==> src/rtl/pipeline_hazard_ctrl_if.sv <==
// Hazard-control bundle between the pipeline datapath and the stall/flush
// sequencer. The datapath (master) reports its events; the sequencer (slave)
// returns hold, bubble and redirect controls.
interface pipeline_hazard_ctrl_if #(
  parameter int CNT_W = 32
);
  // Events from the pipeline
  logic             Iwait;
  logic             Dwait;
  logic [4:0]       id_rs1;
  logic [4:0]       id_rs2;
  logic             id_use_rs1;
  logic             id_use_rs2;
  logic [4:0]       ex_dst;
  logic             ex_is_load;
  logic             ex_regwrite;
  logic             ex_mdu_start;
  logic             ex_mdu_is_div;
  logic             ex_redirect;
  logic [63:0]      ex_redirect_pc;
  // Controls back to the pipeline
  logic             stall_F;
  logic             stall_FD;
  logic             flush_FD;
  logic             flush_DE;
  logic             exe_is_waiting;
  logic             pc_redirect_valid;
  logic [63:0]      pc_redirect;
  logic [CNT_W-1:0] stall_count;

  modport master (
    output Iwait, Dwait, id_rs1, id_rs2, id_use_rs1, id_use_rs2, ex_dst,
           ex_is_load, ex_regwrite, ex_mdu_start, ex_mdu_is_div,
           ex_redirect, ex_redirect_pc,
    input  stall_F, stall_FD, flush_FD, flush_DE, exe_is_waiting,
           pc_redirect_valid, pc_redirect, stall_count
  );

  modport slave (
    input  Iwait, Dwait, id_rs1, id_rs2, id_use_rs1, id_use_rs2, ex_dst,
           ex_is_load, ex_regwrite, ex_mdu_start, ex_mdu_is_div,
           ex_redirect, ex_redirect_pc,
    output stall_F, stall_FD, flush_FD, flush_DE, exe_is_waiting,
           pc_redirect_valid, pc_redirect, stall_count
  );
endinterface

==> src/rtl/pipeline_hazard_ctrl.sv <==
// Stall/flush sequencer for the 5-stage pipeline. Arbitrates memory waits,
// load-use hazards, multi-cycle MDU ops and EX redirects into IF/ID and ID/EX
// hold/bubble controls plus a PC redirect, and counts PC-stall cycles.
module pipeline_hazard_ctrl #(
  parameter int MUL_CYCLES = 3,
  parameter int DIV_CYCLES = 16,
  parameter int CNT_W      = 32
) (
  input  logic                    clk,
  input  logic                    reset_n,
  pipeline_hazard_ctrl_if.slave   hz
);

  localparam int MAX_CYCLES = (DIV_CYCLES > MUL_CYCLES) ? DIV_CYCLES : MUL_CYCLES;
  localparam int MC_W       = $clog2(MAX_CYCLES + 1);
  // Counter reload is N-2: the start cycle itself already holds EX once.
  localparam logic [MC_W-1:0] MUL_RELOAD = (MUL_CYCLES > 1) ? MC_W'(MUL_CYCLES - 2) : '0;
  localparam logic [MC_W-1:0] DIV_RELOAD = (DIV_CYCLES > 1) ? MC_W'(DIV_CYCLES - 2) : '0;
  localparam logic            MUL_MULTI  = (MUL_CYCLES > 1);
  localparam logic            DIV_MULTI  = (DIV_CYCLES > 1);

  typedef enum logic [1:0] {RUN, EXE_WAIT, REDIR_WAIT} state_e;

  state_e           state_q, state_d;
  logic [MC_W-1:0]  mdu_cnt_q, mdu_cnt_d;
  logic [63:0]      redir_pc_q, redir_pc_d;
  logic [CNT_W-1:0] stall_cnt_q, stall_cnt_d;

  logic        load_use;
  logic        busy;
  logic        mdu_multi;
  logic        stall_f, stall_fd, flush_fd, flush_de, exe_wait, redir_vld;
  logic [63:0] redir_pc;

  assign mdu_multi = hz.ex_mdu_is_div ? DIV_MULTI : MUL_MULTI;

  assign load_use = hz.ex_is_load && hz.ex_regwrite && (hz.ex_dst != 5'd0) &&
                    ((hz.id_use_rs1 && (hz.id_rs1 == hz.ex_dst)) ||
                     (hz.id_use_rs2 && (hz.id_rs2 == hz.ex_dst)));

  // Next-state and control outputs: MDU hold first (it feeds busy), then the
  // priority chain of hold > redirect > fetch wait > load-use.
  always_comb begin
    state_d    = state_q;
    mdu_cnt_d  = mdu_cnt_q;
    redir_pc_d = redir_pc_q;
    stall_f    = 1'b0;
    stall_fd   = 1'b0;
    flush_fd   = 1'b0;
    flush_de   = 1'b0;
    exe_wait   = 1'b0;
    redir_vld  = 1'b0;
    redir_pc   = 64'd0;
    busy       = 1'b0;

    case (state_q)
      RUN: begin
        if (hz.ex_mdu_start && !hz.Dwait && mdu_multi) begin
          exe_wait  = 1'b1;
          mdu_cnt_d = hz.ex_mdu_is_div ? DIV_RELOAD : MUL_RELOAD;
          state_d   = EXE_WAIT;
        end
      end
      EXE_WAIT: begin
        exe_wait = (mdu_cnt_q != '0);
        if (mdu_cnt_q != '0) mdu_cnt_d = mdu_cnt_q - MC_W'(1);
        else                 state_d   = RUN;
      end
      default: ;
    endcase

    busy = hz.Dwait || exe_wait;

    if (state_q == REDIR_WAIT) begin
      // Keep fetch frozen and squash the wrong-path fetch until it lands.
      stall_f  = 1'b1;
      flush_fd = 1'b1;
      flush_de = !busy;
      if (!hz.Iwait) begin
        redir_vld = 1'b1;
        redir_pc  = redir_pc_q;
        state_d   = RUN;
      end
    end else if (busy) begin
      // EX frozen: a pending redirect stays in EX and is taken later.
      stall_f  = 1'b1;
      stall_fd = 1'b1;
    end else if (hz.ex_redirect && !hz.Iwait) begin
      redir_vld = 1'b1;
      redir_pc  = hz.ex_redirect_pc;
      flush_fd  = 1'b1;
      flush_de  = 1'b1;
    end else if (hz.ex_redirect) begin
      redir_pc_d = hz.ex_redirect_pc;
      flush_de   = 1'b1;
      stall_f    = 1'b1;
      state_d    = REDIR_WAIT;
    end else if (hz.Iwait || load_use) begin
      stall_f  = 1'b1;
      stall_fd = 1'b1;
      flush_de = 1'b1;
    end

    stall_cnt_d = (stall_f && (stall_cnt_q != '1)) ? stall_cnt_q + CNT_W'(1) : stall_cnt_q;
  end

  // State, MDU counter, redirect latch and stall counter registers.
  always_ff @(posedge clk or negedge reset_n) begin
    if (!reset_n) begin
      state_q     <= RUN;
      mdu_cnt_q   <= '0;
      redir_pc_q  <= 64'd0;
      stall_cnt_q <= '0;
    end else begin
      state_q     <= state_d;
      mdu_cnt_q   <= mdu_cnt_d;
      redir_pc_q  <= redir_pc_d;
      stall_cnt_q <= stall_cnt_d;
    end
  end

  // While reset is low both pipeline registers are bubbled and nothing else acts.
  assign hz.stall_F           = reset_n && stall_f;
  assign hz.stall_FD          = reset_n && stall_fd;
  assign hz.flush_FD          = !reset_n || flush_fd;
  assign hz.flush_DE          = !reset_n || flush_de;
  assign hz.exe_is_waiting    = reset_n && exe_wait;
  assign hz.pc_redirect_valid = reset_n && redir_vld;
  assign hz.pc_redirect       = reset_n ? redir_pc : 64'd0;
  assign hz.stall_count       = stall_cnt_q;

endmodule

==> src/flat_wrapper.sv <==
// flat-port wrapper written by rule: the top's interface ports become plain ports
module pipeline_hazard_ctrl_flat 
#(
  parameter int MUL_CYCLES = 3,
  parameter int DIV_CYCLES = 16,
  parameter int CNT_W      = 32
)
  (clk, reset_n, hz_Iwait, hz_Dwait, hz_id_rs1, hz_id_rs2, hz_id_use_rs1, hz_id_use_rs2, hz_ex_dst, hz_ex_is_load, hz_ex_regwrite, hz_ex_mdu_start, hz_ex_mdu_is_div, hz_ex_redirect, hz_ex_redirect_pc, hz_stall_F, hz_stall_FD, hz_flush_FD, hz_flush_DE, hz_exe_is_waiting, hz_pc_redirect_valid, hz_pc_redirect, hz_stall_count);
  pipeline_hazard_ctrl_if #(.CNT_W(CNT_W)) hz_i ();
  input  logic clk;
  input  logic reset_n;
  input wire logic [$bits(hz_i.Iwait)-1:0] hz_Iwait;
  input wire logic [$bits(hz_i.Dwait)-1:0] hz_Dwait;
  input wire logic [$bits(hz_i.id_rs1)-1:0] hz_id_rs1;
  input wire logic [$bits(hz_i.id_rs2)-1:0] hz_id_rs2;
  input wire logic [$bits(hz_i.id_use_rs1)-1:0] hz_id_use_rs1;
  input wire logic [$bits(hz_i.id_use_rs2)-1:0] hz_id_use_rs2;
  input wire logic [$bits(hz_i.ex_dst)-1:0] hz_ex_dst;
  input wire logic [$bits(hz_i.ex_is_load)-1:0] hz_ex_is_load;
  input wire logic [$bits(hz_i.ex_regwrite)-1:0] hz_ex_regwrite;
  input wire logic [$bits(hz_i.ex_mdu_start)-1:0] hz_ex_mdu_start;
  input wire logic [$bits(hz_i.ex_mdu_is_div)-1:0] hz_ex_mdu_is_div;
  input wire logic [$bits(hz_i.ex_redirect)-1:0] hz_ex_redirect;
  input wire logic [$bits(hz_i.ex_redirect_pc)-1:0] hz_ex_redirect_pc;
  output wire logic [$bits(hz_i.stall_F)-1:0] hz_stall_F;
  output wire logic [$bits(hz_i.stall_FD)-1:0] hz_stall_FD;
  output wire logic [$bits(hz_i.flush_FD)-1:0] hz_flush_FD;
  output wire logic [$bits(hz_i.flush_DE)-1:0] hz_flush_DE;
  output wire logic [$bits(hz_i.exe_is_waiting)-1:0] hz_exe_is_waiting;
  output wire logic [$bits(hz_i.pc_redirect_valid)-1:0] hz_pc_redirect_valid;
  output wire logic [$bits(hz_i.pc_redirect)-1:0] hz_pc_redirect;
  output wire logic [$bits(hz_i.stall_count)-1:0] hz_stall_count;
  assign hz_i.Iwait = hz_Iwait;
  assign hz_i.Dwait = hz_Dwait;
  assign hz_i.id_rs1 = hz_id_rs1;
  assign hz_i.id_rs2 = hz_id_rs2;
  assign hz_i.id_use_rs1 = hz_id_use_rs1;
  assign hz_i.id_use_rs2 = hz_id_use_rs2;
  assign hz_i.ex_dst = hz_ex_dst;
  assign hz_i.ex_is_load = hz_ex_is_load;
  assign hz_i.ex_regwrite = hz_ex_regwrite;
  assign hz_i.ex_mdu_start = hz_ex_mdu_start;
  assign hz_i.ex_mdu_is_div = hz_ex_mdu_is_div;
  assign hz_i.ex_redirect = hz_ex_redirect;
  assign hz_i.ex_redirect_pc = hz_ex_redirect_pc;
  assign hz_stall_F = hz_i.stall_F;
  assign hz_stall_FD = hz_i.stall_FD;
  assign hz_flush_FD = hz_i.flush_FD;
  assign hz_flush_DE = hz_i.flush_DE;
  assign hz_exe_is_waiting = hz_i.exe_is_waiting;
  assign hz_pc_redirect_valid = hz_i.pc_redirect_valid;
  assign hz_pc_redirect = hz_i.pc_redirect;
  assign hz_stall_count = hz_i.stall_count;
  pipeline_hazard_ctrl #(.MUL_CYCLES(MUL_CYCLES), .DIV_CYCLES(DIV_CYCLES), .CNT_W(CNT_W)) u_core (.clk(clk), .reset_n(reset_n), .hz(hz_i));
endmodule
==> config.mk <==
export PLATFORM = asap7
export DESIGN_NAME = pipeline_hazard_ctrl_flat
export DESIGN_NICKNAME = d
export VERILOG_FILES = /design/src/rtl/pipeline_hazard_ctrl_if.sv /design/src/rtl/pipeline_hazard_ctrl.sv /design/src/flat_wrapper.sv
export SDC_FILE = /design/constraint.sdc
export NUM_CORES = 1
export LEC_CHECK = 0
export BUFFER_PORTS_ARGS = -buffer_cell BUFx2_ASAP7_75t_R
export CORE_ASPECT_RATIO = 0.5
export CORE_MARGIN = 1.2
export CORE_UTILIZATION = 45
export CORNER = TC
export DETAILED_ROUTE_END_ITERATION = 6
export GPL_TIMING_DRIVEN = 0
export HOLD_SLACK_MARGIN = 8.0
export PLACE_DENSITY = 0.71
export SKIP_CTS_REPAIR_TIMING = 1
export SLEW_MARGIN = 15
export SYNTH_ARGS = -nofsm -noshare
export SYNTH_HDL_FRONTEND = slang
export SYNTH_SLANG_ARGS = --single-unit
export TNS_END_PERCENT = 50
==> constraint.sdc <==
# times in ps, capacitances in fF
create_clock -name clk -period 635 [get_ports clk]
set_input_delay 127 -clock clk [delete_from_list [all_inputs] [get_ports clk]]
set_output_delay 127 -clock clk [all_outputs]
set_load 0.5 [all_outputs]
==> asap7_excerpts/config.mk <==
# From asap7/config.mk (excerpt)
# The design's config.mk overrides what is set with ?=.
export DONT_USE_CELLS          = *x1p*_ASAP7* *xp*_ASAP7*
export DONT_USE_CELLS          += SDF* ICG*
export IO_PLACER_H             ?= M4
export IO_PLACER_V             ?= M5
export MIN_ROUTING_LAYER       ?= M2
export MIN_CLK_ROUTING_LAYER   ?= M4
export MAX_ROUTING_LAYER       ?= M7
==> asap7_excerpts/tech.lef <==
# From asap7/lef/asap7_tech_1x_201209.lef (excerpt)
LAYER M2
  TYPE ROUTING ;
  DIRECTION HORIZONTAL ;
  WIDTH 0.018 ;
  PITCH 0.045 0.036 ;
END M2
LAYER M3
  TYPE ROUTING ;
  DIRECTION VERTICAL ;
  PITCH 0.036 ;
  WIDTH 0.018 ;
END M3
LAYER M4
  TYPE ROUTING ;
  DIRECTION HORIZONTAL ;
  PITCH 0.048 ;
  WIDTH 0.024 ;
END M4
LAYER M5
  TYPE ROUTING ;
  DIRECTION VERTICAL ;
  PITCH 0.048 ;
  WIDTH 0.024 ;
END M5
LAYER M6
  TYPE ROUTING ;
  DIRECTION HORIZONTAL ;
  PITCH 0.064 ;
  WIDTH 0.032 ;
END M6
LAYER M7
  TYPE ROUTING ;
  DIRECTION VERTICAL ;
  PITCH 0.064 ;
  WIDTH 0.032 ;
  TYPE ROUTING ;
  DIRECTION VERTICAL ;
END M7
# From asap7/lef/asap7sc7p5t_28_R_1x_220121a.lef (excerpt)
SITE asap7sc7p5t
  CLASS CORE ;
  SIZE 0.054 BY 0.270 ;
END asap7sc7p5t
==> asap7_excerpts/setRC.tcl <==
# From asap7/setRC.tcl (excerpt)
# Resistance in kohm and capacitance in fF, per um of wire. Final timing uses extracted values instead.
set_layer_rc -layer M2 -resistance 4.62311E-02 -capacitance 1.84542E-01
set_layer_rc -layer M3 -resistance 3.63251E-02 -capacitance 1.53955E-01
set_layer_rc -layer M4 -resistance 2.03083E-02 -capacitance 1.89434E-01
set_layer_rc -layer M5 -resistance 1.93005E-02 -capacitance 1.71593E-01
set_layer_rc -layer M6 -resistance 1.18619E-02 -capacitance 1.76146E-01
set_layer_rc -layer M7 -resistance 1.25311E-02 -capacitance 1.47030E-01
set_wire_rc -signal -resistance 3.23151E-02 -capacitance 1.73323E-01
set_wire_rc -clock -resistance 5.13971E-02 -capacitance 1.44549E-01
==> asap7_excerpts/cells.lib <==
/* Excerpt of the cell library that the flow read, with its values unchanged. Cells: for some kinds
   of gate, the type with the most instances after synthesis of the first run. It also covers part
   of the worst setup path after layout of the first run. Delay tables are given for some arcs of
   that path, cut to the rows and columns near its slews and loads. Where several tables fit an
   arc's edges, the slowest sets its delay; tables that set no delay on this path are left out. All
   files have the units and conditions of the first. Other cells, attributes and tables are omitted.
   */
/* asap7/lib/NLDM/asap7sc7p5t_AO_RVT_TT_nldm_211120.lib.gz */
library (asap7sc7p5t_AO_RVT_TT_nldm_211120) {
  delay_model : table_lookup;
  capacitive_load_unit (1,ff);
  leakage_power_unit : "1pW";
  time_unit : "1ps";
  voltage_unit : "1V";
  nom_temperature : 25;
  nom_voltage : 0.7;
  operating_conditions (PVT_0P7V_25C) {
    process : 1;
    temperature : 25;
    voltage : 0.7;
  }
  lu_table_template (delay_template_7x7_x1) {
    variable_1 : input_net_transition;
    variable_2 : total_output_net_capacitance;
  }
  cell (AOI211x1_ASAP7_75t_R) {
    area : 0.17496;
    pin (Y) {
      direction : output;
      function : "(!A1 * !B * !C) + (!A2 * !B * !C)";
      timing () {
        related_pin : "C";
        timing_sense : negative_unate;
        timing_type : combinational;
        when : "(!A1 * A2 * !B)";
        cell_fall (delay_template_7x7_x1) {
          index_1 ("40, 80");
          index_2 ("2.88, 5.76");
          values ( \
            "26.6093, 36.7288", \
            "35.7732, 49.245" \
          );
        }
      }
    }
    pin (A1) {
      direction : input;
      capacitance : 0.821352;
    }
    pin (A2) {
      direction : input;
      capacitance : 0.905058;
    }
    pin (B) {
      direction : input;
      capacitance : 0.880672;
    }
    pin (C) {
      direction : input;
      capacitance : 0.96419;
    }
  }
}
/* asap7/lib/NLDM/asap7sc7p5t_INVBUF_RVT_TT_nldm_220122.lib.gz */
library (asap7sc7p5t_INVBUF_RVT_TT_nldm_211120) {
  lu_table_template (delay_template_7x7_x1) {
    variable_1 : input_net_transition;
    variable_2 : total_output_net_capacitance;
  }
  cell (INVx1_ASAP7_75t_R) {
    area : 0.04374;
    leakage_power () {
      value : 51.1588;
    }
    pin (Y) {
      direction : output;
      function : "!A";
      timing () {
        related_pin : "A";
        timing_sense : negative_unate;
        timing_type : combinational;
        cell_rise (delay_template_7x7_x1) {
          index_1 ("40, 80");
          index_2 ("2.88, 5.76, 11.52");
          values ( \
            "28.2361, 39.9619, 62.513", \
            "38.7407, 54.3196, 77.9532" \
          );
        }
      }
    }
    pin (A) {
      direction : input;
      capacitance : 0.619928;
    }
  }
}
/* asap7/lib/NLDM/asap7sc7p5t_SEQ_RVT_TT_nldm_220123.lib */
library (asap7sc7p5t_SEQ_RVT_TT_nldm_220123) {
  cell (DFFASRHQNx1_ASAP7_75t_R) {
    area : 0.37908;
    leakage_power () {
      value : 288.555;
    }
    pin (QN) {
      direction : output;
      function : "IQN";
    }
    pin (CLK) {
      direction : input;
      capacitance : 0.462899;
    }
    pin (D) {
      direction : input;
      capacitance : 0.561679;
    }
    pin (RESETN) {
      direction : input;
      capacitance : 0.73979;
    }
    pin (SETN) {
      direction : input;
      capacitance : 1.07945;
    }
    ff (IQN,IQNN) {
      clear : "!SETN";
      clocked_on : "CLK";
      next_state : "!D";
      preset : "!RESETN";
    }
  }
}
/* asap7/lib/NLDM/asap7sc7p5t_SIMPLE_RVT_TT_nldm_211120.lib.gz */
library (asap7sc7p5t_SIMPLE_RVT_TT_nldm_211120) {
  lu_table_template (delay_template_7x7_x1) {
    variable_1 : input_net_transition;
    variable_2 : total_output_net_capacitance;
  }
  cell (AND2x2_ASAP7_75t_R) {
    area : 0.08748;
    leakage_power () {
      value : 149.786;
    }
    pin (Y) {
      direction : output;
      function : "(A * B)";
    }
    pin (A) {
      direction : input;
      capacitance : 0.483326;
    }
    pin (B) {
      direction : input;
      capacitance : 0.526322;
    }
  }
  cell (NOR2x1_ASAP7_75t_R) {
    area : 0.08748;
    pin (Y) {
      direction : output;
      function : "(!A * !B)";
      timing () {
        related_pin : "A";
        timing_sense : negative_unate;
        timing_type : combinational;
        cell_rise (delay_template_7x7_x1) {
          index_1 ("10, 20, 40");
          index_2 ("2.88, 5.76, 11.52");
          values ( \
            "19.6124, 30.8605, 53.2708", \
            "22.4117, 33.688, 56.1423", \
            "27.3509, 39.1046, 61.6119" \
          );
        }
      }
    }
    pin (A) {
      direction : input;
      capacitance : 1.00136;
    }
    pin (B) {
      direction : input;
      capacitance : 1.01718;
    }
  }
  cell (OR2x2_ASAP7_75t_R) {
    area : 0.08748;
    pin (Y) {
      direction : output;
      function : "(A) + (B)";
      timing () {
        related_pin : "B";
        timing_sense : positive_unate;
        timing_type : combinational;
        cell_fall (delay_template_7x7_x1) {
          index_1 ("40, 80");
          index_2 ("1.44, 2.88, 5.76");
          values ( \
            "33.2661, 36.7419, 42.4701", \
            "41.655, 45.286, 51.1951" \
          );
        }
      }
    }
    pin (A) {
      direction : input;
      capacitance : 0.506717;
    }
    pin (B) {
      direction : input;
      capacitance : 0.520764;
    }
  }
}
Use of the excerpt's cells after synthesis of the first run
Instances and area
  AND2x2: count 135, area of all instances 11.810 um2
  INVx1: count 109, area of all instances 4.768 um2
  DFFASRHQNx1: count 103, area of all instances 39.045 um2
  OR2x2: count 10, area of all instances 0.875 um2
  NOR2x1: count 6, area of all instances 0.525 um2
  AOI211x1: count 2, area of all instances 0.350 um2
  other types (23): count 312, area of all instances 32.601 um2
  total: count 677, area of all instances 89.973 um2

Cell delays on the worst setup path of the routed design of the first run
Extracted parasitics: loads include the wires, and delays are computed at the effective capacitance, not at the whole load.
Start of the path
  path type: reg-to-output
  clock arrival at the launching flip-flop: 67.8 ps
Arc by arc
  DFFASRHQNx1: pins CLK -> QN, transitions rise -> fall, wire delay to the input 0.0 ps, input slew 31.2 ps, fanout 6, load 5.39 fF, cell delay 86.8 ps, arrival at the output 154.7 ps
  INVx1: pins A -> Y, transitions fall -> rise, wire delay to the input 0.5 ps, input slew 56.3 ps, fanout 5, load 4.30 fF, cell delay 38.9 ps, arrival at the output 194.1 ps
  AOI211x1: pins C -> Y, transitions rise -> fall, wire delay to the input 0.4 ps, input slew 50.7 ps, fanout 5, load 3.01 fF, cell delay 29.5 ps, arrival at the output 223.9 ps
  OR2x2: pins B -> Y, transitions fall -> fall, wire delay to the input 0.2 ps, input slew 52.2 ps, fanout 2, load 2.14 fF, cell delay 37.5 ps, arrival at the output 261.5 ps
  NOR2x1: pins A -> Y, transitions fall -> rise, wire delay to the input 0.1 ps, input slew 14.8 ps, fanout 10, load 7.85 fF, cell delay 39.0 ps, arrival at the output 300.7 ps
  BUFx2: pins A -> Y, transitions rise -> rise, wire delay to the input 2.9 ps, input slew 76.4 ps, fanout 10, load 6.31 fF, cell delay 44.5 ps, arrival at the output 348.2 ps
  AO32x1: pins B1 -> Y, transitions rise -> rise, wire delay to the input 1.2 ps, input slew 34.3 ps, fanout 1, load 1.06 fF, cell delay 33.3 ps, arrival at the output 382.7 ps
  AND2x2: pins B -> Y, transitions rise -> rise, wire delay to the input 0.2 ps, input slew 17.1 ps, fanout 1, load 0.62 fF, cell delay 21.1 ps, arrival at the output 404.0 ps
  BUFx2: pins A -> Y, transitions rise -> rise, wire delay to the input 0.0 ps, input slew 8.6 ps, fanout 1, load 0.66 fF, cell delay 16.6 ps, arrival at the output 420.7 ps
At the end point
  arrival: 420.7 ps
  required time: 508.0 ps
  setup slack: 87.3 ps

==> flow_metrics.py, run 1 <==
metrics = {
    "critical_path": {
        "arrival_ps": 421,
        "critPathRequiredTime_ps": 508,
        "critical_path.max_fanout": 10,
        "path_class": "reg -> out",
        "cp-end-kind": "output pin",
        "start_kind": "flip-flop",
    },
    "die": {
        "fp.dieW_um": 22.4,
        "fp.coreArea_um2": 194,
        "start_util_pct": 46.5,
        "pin_count": 192,
        "core.rowCount": 36,
        "die_area_um2": 278,
        "die_height_um": 12.4,
    },
    "pwr": {
        "p_sw_share_pct": 33.0,
        "p_leak_uw": 0.0892,
        "p_switching_uw": 273,
        "clkPwrFrac_pct": 12.5,
        "p_int_uw": 554,
        "power_frac_seq_pct": 41.1,
        "power_density_nw_per_um2": 7320,
        "ir_worst_vdd_v": 0.00221,
        "total_power_uw": 826,
        "p_comb_share_pct": 46.4,
    },
    "detailed_routing": {
        "wl_m2_um": 776,
        "viasPerCell": 7.02,
        "drt-initial-drc-count": 169,
        "route.vias.total": 7424,
        "drc": 0,
        "final_antenna_net_count": 0,
        "avgRoutedWirePerCell_um": 2.05,
        "dr_wl_m4_um": 207,
        "wl_mm": 2.17,
        "wl_m3_mm": 1.01,
        "dr.pass1.iters": 4,
    },
    "sta": {
        "fmax_mhz": 1830,
        "setup_viol": 0,
        "worst_slew_pin_slew_ps": 83.3,
        "setup-tns-final_ps": 0,
        "skew_ps": 6.66,
        "finalHoldViolCount": 0,
        "period_share_pct": 86.3,
        "holdWs_ps": 58.2,
        "rsz0062_at_grt": "false",
        "slew_headroom_pct": 74.0,
        "slew_viol_final": 0,
        "post-route-min-period_ps": 548,
    },
    "cts": {
        "clock-sinks": 103,
        "cts_tree": "done",
        "clockBufferDepth": 2,
        "htree_levels": 3,
        "clk_latency_ps": 68,
        "cts_buffers": 9,
        "cts-root-buf": "BUFx4",
        "cts.clk_slew.worst_paths_ps": 31,
    },
    "synth": {
        "synth_ff_type": "DFFASRHQNx1",
        "yosys-top-cells-count": "AND2x2, INVx1, DFFASRHQNx1, AO21x1, AO32x1",
        "synth_largest_area_cell": "DFFASRHQNx1",
        "synth_cell_types": 29,
        "syn_area_um2": 90.0,
        "syn_inst": 677,
        "synth_area_leaders": "DFFASRHQNx1, AND2x2, AO32x1",
        "synth_seq_cells": 103,
        "yosysMostFrequentCell": "AND2x2",
        "ys_warn_count": 1,
        "synth.top_cell.area_share_pct": 43.4,
        "synth.avg_cell_area_um2": 0.133,
        "synthArstFlopShare_pct": 100,
        "ys_seq_area_share_pct": 43.4,
    },
    "placed_design": {
        "dp_cells": 1044,
        "place_congestion": 0.559,
        "port_buffers": 191,
        "place_area_um2": 111,
        "dpl.hpwl_mm": 1.66,
    },
    "cells_and_area": {
        "syn_to_final_growth_pct": 25.5,
        "final_area_um2": 113,
        "num-fill-cells": 1107,
        "antenna_cells": 0,
        "nNetsFinal": 1073,
        "drive_gt1_share_pct": 45.0,
        "instances_no_fill": 1058,
    },
    "grt": {
        "overflow": 0,
        "grt_pass1_wl_mm": 3.44,
        "grt_max_degree": 52,
        "track_usage_pct": 9.41,
        "grt_pass1_vias": 7147,
    },
    "min_path": {
        "hp-class": "reg -> reg",
    },
    "status": {
        "outcome": "complete, no violations",
    },
    "run": {
        "maxCapViolations": 0,
    },
}
==> metal layers <==
metal | part of all wire [%] | GRT usage (%)
M2 | 36 | 20.9
M7 | 0 | 0
M6 | 0 | 0
M4 | 9.5 | 2.95
M3 | 47 | 18.5
M5 | 7.9 | 4.08
==> cell usage in the layout (no fill, tap or decap), types with 2 or more instances in the layout <==
cell	synthesis	final
OR4x1	15	15
NOR3x1	2	2
AOI21x1	6	6
TIEHIx1	1	103
INVx1	109	109
XNOR2x1	2	2
OAI21x1	6	6
AO32x1	65	65
AOI211x1	2	2
XNOR2x2	34	34
NAND2x1	2	2
OR2x2	10	10
AO21x1	72	72
DFFASRHQNx1	103	103
OR5x1	8	8
NOR2x1	6	6
BUFx10	0	2
BUFx4	0	10
OR3x1	21	21
AND3x1	9	9
BUFx2	45	238
OA211x2	3	3
OA21x2	6	6
AND2x2	135	135
AND4x1	9	9
BUFx24	0	2
==> layout make-up <==
| cell class | instances | area [um2] | area share, % |
|---|---|---|---|
| clock buffer | 14 | 1.55 | 1.37 |
| inverter | 109 | 4.77 | 4.22 |
| tie | 103 | 4.51 | 3.99 |
| sequential | 103 | 39.0 | 34.6 |
| tap | 72 | 2.10 | 1.86 |
| multi-input combinational | 417 | 42.6 | 37.8 |
| timing repair buffer | 193 | 14.8 | 13.1 |
| buffer | 47 | 3.48 | 3.09 |
==> flip-flops by register name, summed over array words and instances, names as in the netlist <==
name,cells
u_core.hz.stall_count,32
u_core.mdu_cnt_q,5
u_core.redir_pc_q,64
u_core.state_q,2
==> power groups by stage <==
stage          Sequential (uW)  Combinational (uW)  Clock (uW)
2_1_floorplan              340                 306           0
3_3_place_gp               345                 375           0
3_5_place_dp               346                 382           0
4_1_cts                    340                 384         105
5_1_grt                    344                 404         110
6_report                   340                 384         103
==> kinds of logic after synthesis <==
family	share of synthesized area, %
compound gates	18.6
xor+xnor	6.45
buf+inv	9.17
flops	43.4
other cells	0.0486
simple gates	22.3
==> critical path, cell delays in order, from the launching register on <==
cell,delay (ps)
DFFASRHQNx1,87
INVx1,39
AOI211x1,29
OR2x2,37
NOR2x1,39
BUFx2,45
AO32x1,33
AND2x2,21
BUFx2,17
==> path summary, 6_finish.rpt <==
check / start / to / slack, ps / cells after the start
max: u_core.state_q[1] / hz_pc_redirect[39] / 87 / 8
min: u_core.mdu_cnt_q[4] / u_core.mdu_cnt_q[4] / 58 / 1
max reg2reg: u_core.hz.stall_count[0] / u_core.hz.stall_count[30] / 242 / 7
min reg2reg: u_core.mdu_cnt_q[4] / u_core.mdu_cnt_q[4] / 58 / 1
max in group asynchronous: reset_n / u_core.hz.stall_count[13] / 494 / 2
min in group asynchronous: reset_n / u_core.redir_pc_q[51] / 59 / 1
==> through the flow <==
step                      setup slack, ps  util, %
after floorplan                       217        -
after global placement               10.2     57.0
after detailed placement              149     57.5
after CTS                            85.9     58.3
after global routing                 69.5     58.3
final                                87.3     58.3
(Power assumes the default switching activity.)
==> inputs of run 2 (changes only) <==
--- a/config.mk
+++ b/config.mk
@@ -6,14 +6,17 @@
 export NUM_CORES = 1
 export LEC_CHECK = 0
 export BUFFER_PORTS_ARGS = -buffer_cell BUFx2_ASAP7_75t_R
+export CELL_PAD_IN_SITES_DETAIL_PLACEMENT = 1
+export CELL_PAD_IN_SITES_GLOBAL_PLACEMENT = 2
 export CORE_ASPECT_RATIO = 0.5
 export CORE_MARGIN = 1.2
-export CORE_UTILIZATION = 45
+export CORE_UTILIZATION = 37
 export CORNER = TC
 export DETAILED_ROUTE_END_ITERATION = 6
 export GPL_TIMING_DRIVEN = 0
 export HOLD_SLACK_MARGIN = 8.0
-export PLACE_DENSITY = 0.71
+export PLACE_DENSITY_LB_ADDON = 0.1
+export RECOVER_POWER = 25
 export SKIP_CTS_REPAIR_TIMING = 1
 export SLEW_MARGIN = 15
 export SYNTH_ARGS = -nofsm -noshare
==> flow_metrics.py, run 2 (synthesis results as in run 1) <==
metrics = {
    "status": {
        "outcome": "complete, no violations",
    },
    "sta": {
        "skew_ps": 4.17,
        "post-route-min-period_ps": 548,
        "slew_headroom_pct": 50.0,
        "rsz0062_at_grt": "false",
        "timing.final.ws_setup_ps": 87.1,
        "holdWs_ps": 55.8,
        "finalHoldViolCount": 0,
        "fmax_mhz": 1830,
        "worst_slew_pin_slew_ps": 160,
        "period_share_pct": 86.3,
        "setup_viol": 0,
        "slew_viol_final": 0,
    },
    "placed_design": {
        "dp_cells": 1052,
        "port_buffers": 191,
        "pre_cts_slack_ps": 124,
        "dpl.hpwl_mm": 1.86,
        "place_congestion": 0.522,
    },
    "grt": {
        "grt_pass1_wl_mm": 3.78,
        "grt_pass1_vias": 7429,
        "overflow": 0,
        "track_usage_pct": 9.04,
        "grt_max_degree": 46,
    },
    "die": {
        "start_util_pct": 37.9,
        "die_height_um": 13.4,
        "core.rowCount": 40,
        "fp.coreArea_um2": 237,
        "pin_count": 192,
        "fp.dieW_um": 24.5,
        "die_area_um2": 328,
    },
    "pwr": {
        "p_switching_uw": 283,
        "clkPwrFrac_pct": 16.4,
        "power_density_nw_per_um2": 7600,
        "ir_worst_vdd_v": 0.00295,
        "power_frac_seq_pct": 39.3,
        "p_leak_uw": 0.0905,
        "p_int_uw": 584,
        "p_comb_share_pct": 44.3,
        "p_sw_share_pct": 32.6,
    },
    "cts": {
        "clockBufferDepth": 2,
        "clk_latency_ps": 58,
        "htree_levels": 3,
        "cts.clk_slew.worst_paths_ps": 19,
        "cts_tree": "done",
        "clock-sinks": 103,
        "cts-root-buf": "BUFx8",
        "cts_buffers": 9,
    },
    "detailed_routing": {
        "viasPerCell": 7.00,
        "drc": 0,
        "wl_mm": 2.42,
        "final_antenna_net_count": 0,
        "avgRoutedWirePerCell_um": 2.26,
        "dr.pass1.iters": 3,
        "route.vias.total": 7478,
        "drt-initial-drc-count": 175,
    },
    "run": {
        "maxCapViolations": 0,
    },
    "cells_and_area": {
        "largest_reg_flops": 64,
        "nNetsFinal": 1073,
        "drive_gt1_share_pct": 45.1,
        "final_common_cell": "BUFx2",
        "syn_to_final_growth_pct": 26.7,
        "instances_no_fill": 1068,
        "regMostFlops": "u_core.redir_pc_q",
        "mostFrequentLayoutCells": "BUFx2, AND2x2, INVx1, DFFASRHQNx1, TIEHIx1",
        "antenna_cells": 0,
    },
    "critical_path": {
        "start_kind": "input pin",
        "critPathRequiredTime_ps": 508,
        "arrival_ps": 421,
        "worstRegToRegCells": 7,
        "cp-end-kind": "output pin",
        "path_class": "in -> out",
        "critical_path.max_fanout": 45,
    },
    "min_path": {
        "hp-class": "reg -> reg",
        "holdPathStages": 1,
    },
}
==> run 2: changes by cell type in the layout (fill, tap and decap cells not counted) <==
cell	previous run	this run
BUFx4	10	0
BUFx24	2	1
BUFx10	2	1
BUFx8	0	12
BUFx2	238	236
BUFx16f	0	1
INVx5	0	1
INVx4	0	2
==> run 2: layout make-up <==
cell class / count / area [um2]
Inverter: 109 / 4.77
Clock inverter: 3 / 0.277
Timing Repair Buffer: 193 / 14.7
Sequential cell: 103 / 39.0
Buffer: 47 / 3.48
Fill cell: 1692 / 123
Clock buffer: 13 / 2.30
Tie cell: 103 / 4.51
Multi-Input combinational cell: 417 / 42.6
Tap cell: 80 / 2.33
==> run 2: routing by layer <==
| metal | global-route usage, % | vias up | wire (um) |
|---|---|---|---|
| M1 | - | 2788 | - |
| M2 | 19.8 | 4111 | 932 |
| M3 | 17.8 | 411 | 1140 |
| M4 | 2.99 | 168 | 174 |
| M5 | 3.84 | 0 | 171 |
| M6 | 0 | 0 | 0 |
| M7 | 0 | - | 0 |
==> run 2: final timing paths <==
| check | start | end | slack, ps |
|---|---|---|---|
| max | reset_n | hz_flush_FD | 87 |
| min | u_core.mdu_cnt_q[4] | u_core.mdu_cnt_q[4] | 56 |
| max reg2reg | u_core.hz.stall_count[0] | u_core.hz.stall_count[20] | 244 |
| min reg2reg | u_core.mdu_cnt_q[4] | u_core.mdu_cnt_q[4] | 56 |
| max in group asynchronous | reset_n | u_core.hz.stall_count[30] | 390 |
| min in group asynchronous | reset_n | u_core.redir_pc_q[50] | 85 |
==> run 2: power by group through the flow <==
stage / registers [uW] / clock network, uW / logic [uW]
after floorplan: 340 / 0 / 306
after global placement: 346 / 0 / 379
after detailed placement: 346 / 0 / 385
after CTS: 342 / 145 / 387
after global routing: 346 / 152 / 407
final: 341 / 142 / 384
==> run 2: through the flow <==
stage                     utilization [%]  TNS, ps  instance area, um2  total power, uW
after floorplan                         -        0                94.4              645
after global placement               46.6    -6.94                 111              725
after detailed placement             47.0        0                 111              731
after CTS                            48.1        0                 114              874
after global routing                 48.0        0                 114              904
final                                48.0        0                 114              867
==> run 2: worst max-delay path, stage by stage <==
cell and delay (ps):
BUFx2 52, BUFx24 60, BUFx16f 36, BUFx2 42, OA211x2 43, INVx1 9
BUFx2 17
